===== config.mk =====
export PLATFORM = asap7
export DESIGN_NAME = vga_color_sequencer
export DESIGN_NICKNAME = d
export VERILOG_FILES = /design/src/rtl/vga_color_sequencer.sv
export SDC_FILE = /design/constraint.sdc
export NUM_CORES = 1
export LEC_CHECK = 0
export BUFFER_PORTS_ARGS = -buffer_cell BUFx2_ASAP7_75t_R
export CAP_MARGIN = 5
export CORE_MARGIN = 1.2
export CORE_UTILIZATION = 50
export CORNER = BC
export CTS_CLUSTER_DIAMETER = 10
export DETAILED_ROUTE_END_ITERATION = 8
export GPL_TIMING_DRIVEN = 1
export PLACE_DENSITY = 0.77
export SYNTH_ARGS = -nofsm -noshare
export SYNTH_HDL_FRONTEND = slang
export SYNTH_SLANG_ARGS = --single-unit
export TNS_END_PERCENT = 20

===== constraint.sdc =====
# times in ps, capacitances in fF
create_clock -name clk -period 302 [get_ports clk]
set_input_delay 45.3 -clock clk [delete_from_list [all_inputs] [get_ports clk]]
set_output_delay 45.3 -clock clk [all_outputs]
set_load 5 [all_outputs]

===== src/rtl/vga_color_sequencer.sv =====
// Frame-synchronous VGA test-colour sequencer: steps through a fixed 5-entry palette,
// or shows the sw colour when the SW_MANUAL_EN macro is defined and mode=1.
module vga_color_sequencer #(
  parameter int HOLD_FRAMES = 60
) (
  input  logic        clk,
  input  logic        reset,
  input  logic        frame_tick,
  input  logic        video_on,
  input  logic        mode,
  input  logic        pause,
  input  logic [11:0] sw,
  output logic [11:0] rgb,
  output logic [2:0]  color_idx,
  output logic        seq_done
);

  localparam int         DATA_W   = 12;
  localparam logic [7:0] LAST_CNT = 8'(HOLD_FRAMES - 1);
  localparam logic [2:0] LAST_IDX = 3'd4;

  typedef enum logic [1:0] {
    IDLE   = 2'd0,
    AUTO   = 2'd1,
    PAUSED = 2'd2,
    MANUAL = 2'd3
  } state_t;

  state_t              state, state_n;
  logic [7:0]          frame_cnt, cnt_n;
  logic [2:0]          idx_n;
  logic [DATA_W-1:0]   color_reg, color_n;
  logic                done_n;
  logic [DATA_W-1:0]   rgb_p1;
  logic                mode_en;
  logic [DATA_W-1:0]   sw_sel;

`ifdef SW_MANUAL_EN
  assign mode_en = mode;
  assign sw_sel  = sw;
`else
  // Manual path compiled out: mode and sw have no effect.
  assign mode_en = 1'b0;
  assign sw_sel  = '0;
  wire unused_manual = ^{mode, sw};
`endif

  function automatic logic [DATA_W-1:0] palette(input logic [2:0] idx);
    logic [DATA_W-1:0] c;
    case (idx)
      3'd1:    c = 12'h00F;
      3'd2:    c = 12'h0F0;
      3'd3:    c = 12'hF00;
      3'd4:    c = 12'hFFF;
      default: c = 12'h000;
    endcase
    return c;
  endfunction

  // Everything below only moves on frame_tick so the picture never tears mid-frame.
  always_comb begin
    state_n = state;
    cnt_n   = frame_cnt;
    idx_n   = color_idx;
    color_n = color_reg;
    done_n  = 1'b0;
    if (frame_tick) begin
      case (state)
        IDLE: begin
          if (mode_en) begin
            state_n = MANUAL;
            color_n = sw_sel;
          end else begin
            state_n = AUTO;
            color_n = palette(color_idx);
          end
        end
        AUTO: begin
          if (mode_en) begin
            state_n = MANUAL;
            color_n = sw_sel;
          end else if (pause) begin
            state_n = PAUSED;
            color_n = palette(color_idx);
          end else begin
            if (frame_cnt == LAST_CNT) begin
              cnt_n = '0;
              if (color_idx == LAST_IDX) begin
                idx_n  = '0;
                done_n = 1'b1;
              end else begin
                idx_n = color_idx + 3'd1;
              end
            end else begin
              cnt_n = frame_cnt + 8'd1;
            end
            color_n = palette(idx_n);
          end
        end
        PAUSED: begin
          if (mode_en) begin
            state_n = MANUAL;
            color_n = sw_sel;
          end else begin
            if (!pause) state_n = AUTO;
            color_n = palette(color_idx);
          end
        end
`ifdef SW_MANUAL_EN
        MANUAL: begin
          color_n = sw_sel;
          if (!mode_en) begin
            state_n = AUTO;
            cnt_n   = '0;
          end
        end
`endif
        default: state_n = IDLE;
      endcase
    end
  end

  always_ff @(posedge clk or negedge reset) begin
    if (!reset) begin
      state     <= IDLE;
      frame_cnt <= '0;
      color_idx <= '0;
      color_reg <= '0;
      seq_done  <= 1'b0;
    end else begin
      state     <= state_n;
      frame_cnt <= cnt_n;
      color_idx <= idx_n;
      color_reg <= color_n;
      seq_done  <= done_n;
    end
  end

  // Output stage: blanking applied one clock after video_on.
  always_ff @(posedge clk or negedge reset) begin
    if (!reset) rgb_p1 <= '0;
    else        rgb_p1 <= video_on ? color_reg : '0;
  end

  assign rgb = rgb_p1;

endmodule


## Word level (Yosys, flattened, before mapping)

Cells that the tools add are included.

- $add $sub $neg: 2
- Bitwise gates (word level): 1
- Reduce and logical (&&, ||, !) cells: 6
- Equality and inequality tests: 13
- Multiplexer cells: 19

Operators by type and width:

| operator | number |
|---|---|
| $pmux W12 S4 | 2 |
| $mux W12 | 2 |
| $pmux W12 S2 | 1 |
| $mux W3 | 5 |
| $eq A3 B2 Y1 const B | 4 |
| $add A8 B1 Y8 const B | 1 |
| $eq A8 B6 Y1 const B | 1 |
| $mux W8 | 1 |
| $eq A3 B1 Y1 const B | 2 |
| $eq A3 B3 Y1 const B | 2 |
| $pmux W2 S3 | 1 |
| $reduce_and A3 Y1 | 2 |
| $mux W1 | 5 |
| $mux W2 | 2 |
| $ne A2 B2 Y1 const B | 2 |
| $add A3 B1 Y3 const B | 1 |
| $eq A2 B1 Y1 const B | 1 |
| $eq A2 B2 Y1 const B | 1 |
| $logic_not A2 Y1 | 1 |
| $reduce_and A2 Y1 | 1 |
| $reduce_bool A2 Y1 | 1 |
| $reduce_or A2 Y1 | 1 |
| $not A1 Y1 | 1 |

- Bits in registers: 38
- Bits of input ports: 18
- Logic and storage cells: 47
- Output and inout port bits: 16

## Depth between registers and ports, before layout

Gate-level depths: netlist (run 1).

- Depth in word-level cells: 10
- Mapped depth: 6
- Gate-level depth less buffers: 5

## Least setup slack after synthesis (run 1)

No wires, ideal clock.

- Kind: flip-flop to flip-flop
- Start point: register frame_cnt[0]
- End point: register frame_cnt[7]
- Path slack: 90.1 ps
- Arrival: 197.3 ps
- Stages on the path, launching flop included: 6
- Setup time: 14.7 ps
- Clock period less this slack: 211.9 ps
- Required time: 287.3 ps
- Path buffers: 0
- Cells stage by stage: DFFASRHQNx1 OR2x2 OR5x1 OR3x2 OR4x1 XOR2x2

- Word-level cells in the longest chain between the ends: 2
- Elaborated cells on any way between the ends: 3
- Those cells by class: add/sub (1); eq/ne (1); mux (1)

RTL lines:

| item | line | RTL |
|---|---|---|
| start, declared | 30 | `logic [7:0] frame_cnt, cnt_n;` |
| start signal, assigned | 132 | `frame_cnt <= cnt_n;` |
| $add A8 B1 Y8 or $eq A8 B6 Y1 (tied branches) | 95, 86 |  |
| $mux W8 * | 86 | `if (frame_cnt == LAST_CNT) begin` |

Mark *: on every way between the ends. The rest lies on a longest branch, timed or not.
A chain may end at the register's enable or synchronous reset.

## Worst setup path in the final report (run 1)

Same ends and word-level chain as after synthesis.

==> results.py, run 1 <==
metrics = {
    "layout": {
        "nets": 166,
        "multi_input_area_um2": 7.20,
        "layout-drive-gt1-share": 0.322,
        "layout_common_cells": "BUFx2 (23), DFFASRHQNx1 (20), TIEHIx1 (20), INVx1 (18), OR3x1 (8)",
        "syn_to_final_growth_pct": 16.8,
        "largest-register": "frame_cnt",
        "seq_area_um2": 7.58,
        "fill_cells": 154,
        "largest_register_ff_count": 8,
        "diodes": 0,
        "final_common_cell": "BUFx2",
    },
    "sta": {
        "grt_setup_unrepaired": "false",
        "finalSetupViolations": 0,
        "finalClockSkew_ps": 2.51,
        "fmax_ghz": 4.52,
        "finalCritPeriodShare": 0.733,
        "tns_ps": 0,
        "maxSlewHeadroom": 0.793,
        "hold_violations": 0,
        "timing.final.crit_period_ps": 221,
        "drv_slew": 0,
        "fin_ws_ps": 80.6,
        "tightest_slew_ps": 66.1,
    },
    "pwr": {
        "p_per_area_mw_per_mm2": 22200,
        "p_leak_nw": 9.01,
        "power_w": 0.000428,
        "power_switching_w": 0.000177,
        "pwr-share-clk": 0.097,
        "seq_power_share": 0.444,
        "p_sw_frac": 0.413,
        "power_frac_comb": 0.458,
        "p_int_w": 0.000251,
        "peakVddDrop_mv": 9.25,
    },
    "die": {
        "io-pin-count": 34,
        "num_rows": 20,
        "die_h_um": 8.15,
        "start_util": 0.540,
        "die_area_um2": 66.4,
        "die_x_um": 8.15,
        "core_um2": 30.6,
    },
    "placement": {
        "routabilityCongestion": 0.486,
        "portBuffers": 20,
        "post-place-ws_ps": 75.1,
        "dpl.hpwl_um": 209,
    },
    "logic_synthesis": {
        "syn_avg_cell_area_um2": 0.142,
        "syn_area_um2": 16.5,
        "yosysSeqAreaShare": 0.459,
        "synth_warnings": 1,
        "synth_cell_types": 26,
        "synthesis.instances": 116,
        "ys_ff_latch": 20,
    },
    "routing": {
        "dr.first_iter.drc_count": 20,
        "routed_wl_um": 260,
        "wire_per_inst_um": 1.40,
        "vias_per_cell": 5.72,
        "via_count": 1064,
        "dr.pass1.iters": 2,
        "drtAntennaViolNets": 0,
        "drc": 0,
    },
    "clocking": {
        "cts_tree": "built",
        "postCtsSetupRepairBufs": 0,
        "post_cts_resized": 0,
        "root_buffer": "BUFx2",
        "cts_buffer_depth": 2,
        "htreeDepth": 1,
        "cts.clk_slew.worst_paths_ps": 23,
        "numCtsBuffers": 3,
        "postCtsHoldBufs": 0,
        "clock_latency_ps": 33,
        "numClockSinks": 20,
    },
    "min_path": {
        "hold_class": "in -> async",
    },
    "setup_path": {
        "crit_fanout": 6,
        "path_cells": "OR2x2 -> OR5x1 -> OR3x2 -> OR4x1 -> XOR2x2",
        "slowest_delay_ps": 53,
        "cp.required_ps": 325,
        "critPathCaptureType": "register",
        "startpoint_type": "register",
        "criticalPathCategory": "reg -> reg",
        "slowest_stage": "DFFASRHQNx1",
        "reg2reg_slack_ps": 81,
        "crit_arrival_ps": 244,
    },
    "global_route": {
        "track_usage": 0.0504,
        "grt_pass1_wl_um": 446,
        "overflow": 0,
        "grt_pass1_vias": 1016,
        "grt_start_max_net_pins": 21,
    },
    "outcome": {
        "status": "completed",
    },
    "run": {
        "maxCapViolCount": 0,
    },
}
## critical path: cells and delay by family (launching register included)
family,cells,cell delay (ps)
XOR/XNOR,1,25
flip-flops,1,53
AND/OR/NAND/NOR,4,131
## routing by layer
layer,wire (um),global-route usage,share of wire
M7,0,0,0
M6,0,0,0
M5,10,0.0212,0.038
M4,20,0.0128,0.077
M3,133,0.101,0.51
M2,96,0.111,0.37
## kinds of logic after synthesis
group | Yosys count | synth area share
AOI/OAI and AO/OA | 20 | 0.147
xor gates and xnor gates | 9 | 0.0874
adders and majority gates | 1 | 0.00794
buffers and inverters | 30 | 0.102
DFF | 20 | 0.459
other | 1 | 0.00265
and+or+nand+nor | 35 | 0.194
## synthesized netlist by cell type
library cell / instances / area [um^2]
OR3x1: 8 / 0.700
OR5x1: 2 / 0.233
AND4x1: 1 / 0.102
OR2x2: 4 / 0.350
AND3x1: 4 / 0.350
XNOR2x2: 5 / 0.802
AOI21x1: 2 / 0.233
AO22x1: 2 / 0.262
AND2x2: 5 / 0.437
BUFx3: 2 / 0.175
OR4x1: 4 / 0.408
AOI221x1: 2 / 0.408
OA211x2: 2 / 0.233
NAND2x1: 4 / 0.350
NOR2x1: 2 / 0.175
DFFASRHQNx1: 20 / 7.58
OA21x2: 2 / 0.204
XOR2x2: 4 / 0.642
OAI21x1: 4 / 0.467
TIEHIx1: 1 / 0.0437
OR3x2: 1 / 0.102
AO21x1: 5 / 0.437
MAJx2: 1 / 0.131
BUFx2: 10 / 0.729
AOI211x1: 1 / 0.175
INVx1: 18 / 0.787
## power by group through the flow
stage / clock network (W) / logic [W] / registers [W]
after floorplan: 0 / 0.000186 / 0.000180
after CTS: 0.0000425 / 0.000198 / 0.000190
after global placement: 0 / 0.000194 / 0.000192
after global routing: 0.0000452 / 0.000205 / 0.000194
final: 0.0000416 / 0.000196 / 0.000190
after detailed placement: 0 / 0.000197 / 0.000193
## cell type report
type                       count  area share
clock buffer                   3      0.0113
sequential                    20       0.393
inverter                      18      0.0408
tap                           40      0.0605
timing repair buffer          20      0.0756
tie                           20      0.0454
multi-input combinational     65       0.373
## final timing paths
kind,start,end,cells after the start
max,frame_cnt[0],frame_cnt[7],5
min,reset,state[0],1
max reg2reg,frame_cnt[0],frame_cnt[7],5
min reg2reg,color_reg[7],color_reg[7],1
max in group asynchronous,reset,frame_cnt[1],1
min in group clk,video_on,rgb[10],2
## metrics by stage
step | utilization | cells | hold WS, ps | area, um^2
CTS | 0.630 | 186 | 17.2 | 19.3
global route | 0.630 | 186 | 13.6 | 19.3
finish | 0.630 | 186 | 14.8 | 19.3
detailed placement | 0.623 | 183 | 39.8 | 19.1
global placement | 0.623 | 183 | 39.5 | 19.1
floorplan | - | 135 | 28.4 | 17.4
(Power assumes the default switching activity.)
==> inputs of run 2 (changes only) <==
- clock period: 302 -> 210 ps (I/O delays scaled with it)
==> results.py, run 2 (synthesis gave the netlist of run 1 again) <==
metrics = {
    "layout": {
        "layout-drive-gt1-share": 0.365,
        "final_common_cell": "BUFx2",
        "syn_to_final_growth_pct": 22.3,
        "fill_cells": 176,
        "fin_area_um2": 20.2,
        "stdcell_count": 196,
        "nets": 175,
        "layout_common_cells": "BUFx2 (23), DFFASRHQNx1 (20), TIEHIx1 (20), INVx1 (18)",
        "largest_register_ff_count": 8,
        "largest-register": "frame_cnt",
        "diodes": 0,
    },
    "die": {
        "die_area_um2": 66.4,
        "start_util": 0.540,
        "core_um2": 30.6,
        "io-pin-count": 34,
        "die_x_um": 8.15,
        "num_rows": 20,
        "die_h_um": 8.15,
    },
    "sta": {
        "drv_slew": 0,
        "finalClockSkew_ps": 3.26,
        "maxSlewHeadroom": 0.791,
        "tns_ps": 0,
        "fin_ws_ps": 10.0,
        "finalSetupViolations": 0,
        "grt_setup_unrepaired": "false",
        "finalCritPeriodShare": 0.952,
        "tightest_slew_ps": 66.8,
        "timing.final.crit_period_ps": 200,
        "hold_violations": 0,
        "fmax_ghz": 5.00,
    },
    "routing": {
        "dr.first_iter.drc_count": 64,
        "via_count": 1096,
        "dr.pass1.iters": 2,
        "drc": 0,
        "routed_wl_um": 278,
        "vias_per_cell": 5.59,
        "drtAntennaViolNets": 0,
        "wire_per_inst_um": 1.42,
    },
    "pwr": {
        "p_sw_frac": 0.407,
        "peakVddDrop_mv": 14.4,
        "p_leak_nw": 10.0,
        "p_per_area_mw_per_mm2": 32400,
        "power_w": 0.000654,
        "power_frac_comb": 0.501,
        "power_switching_w": 0.000266,
        "p_int_w": 0.000388,
        "pwr-share-clk": 0.104,
        "seq_power_share": 0.395,
    },
    "setup_path": {
        "crit_arrival_ps": 221,
        "cp.required_ps": 231,
        "critPathCaptureType": "register",
        "crit_fanout": 5,
        "startpoint_type": "register",
        "r2r_cells": 6,
        "criticalPathCategory": "reg -> reg",
    },
    "clocking": {
        "cts_buffer_depth": 2,
        "numCtsBuffers": 3,
        "postCtsSetupRepairBufs": 0,
        "root_buffer": "BUFx2",
        "clock_latency_ps": 35,
        "htreeDepth": 1,
        "numClockSinks": 20,
        "cts.clk_slew.worst_paths_ps": 27,
        "cts_tree": "built",
        "post_cts_resized": 0,
        "postCtsHoldBufs": 0,
    },
    "run": {
        "maxCapViolCount": 0,
    },
    "placement": {
        "placed_cells": 192,
        "routabilityCongestion": 0.460,
        "post-place-ws_ps": 16.1,
        "dpl.hpwl_um": 226,
        "portBuffers": 20,
        "placed_area_um2": 19.9,
    },
    "global_route": {
        "overflow": 0,
        "grt_start_max_net_pins": 21,
        "grt_pass1_wl_um": 469,
        "track_usage": 0.0543,
        "grt_pass1_vias": 1075,
    },
    "outcome": {
        "status": "completed",
    },
    "min_path": {
        "hold_class": "in -> async",
    },
}
run 2: final timing paths:
path / from / to / slack [ps]
worst min-delay path: reset / state[1] / 0.4
worst max register to register: frame_cnt[0] / color_reg[3] / 10
worst min register to register: color_reg[7] / color_reg[7] / 41
min in group clk: video_on / rgb[10] / 8
max in group asynchronous: reset / color_reg[3] / 192
worst max-delay path: frame_cnt[0] / color_reg[3] / 10
run 2: final cells by class:
class / instances / area, um^2 / share of cell area
well taps: 40 / 1.17 / 0.0577
inverters: 18 / 0.787 / 0.0390
multi-input cells: 65 / 7.20 / 0.356
repair buffers: 29 / 2.30 / 0.114
tie cells: 20 / 0.875 / 0.0433
clock inverters: 1 / 0.0729 / 0.00361
flip-flops and latches: 20 / 7.58 / 0.375
clock buffers: 3 / 0.219 / 0.0108
run 2: power by group through the flow:
stage          logic, W  clock network [W]  registers [W]
6_report       0.000328          0.0000680       0.000258
5_1_grt        0.000344          0.0000732       0.000263
4_1_cts        0.000330          0.0000699       0.000259
3_5_place_dp   0.000329                  0       0.000263
3_3_place_gp   0.000325                  0       0.000261
2_1_floorplan  0.000267                  0       0.000260
run 2: worst max-delay path: stages (launching register included):
cell and delay, ps:
DFFASRHQNx1 46, BUFx3 18, OR4x1 23, OR4x1 38
OR2x2 22, OA211x2 28, AOI221x1 12
run 2: per-stage QoR:
step / utilization / hold WS, ps
final: 0.660 / 0.413
after global routing: 0.660 / 0.175
after CTS: 0.660 / 1.17
after detailed placement: 0.650 / 40.4
after global placement: 0.650 / 39.4
after floorplan: - / 14.6
run 2: routing by layer:
metal	GRT usage	up-vias	part of all wire	wire, um
M1	-	435	-	-
M2	0.119	596	0.38	105
M3	0.107	51	0.51	142
M4	0.0153	14	0.065	18
M5	0.0237	0	0.043	12
M6	0	0	0	0
M7	0	-	0	0
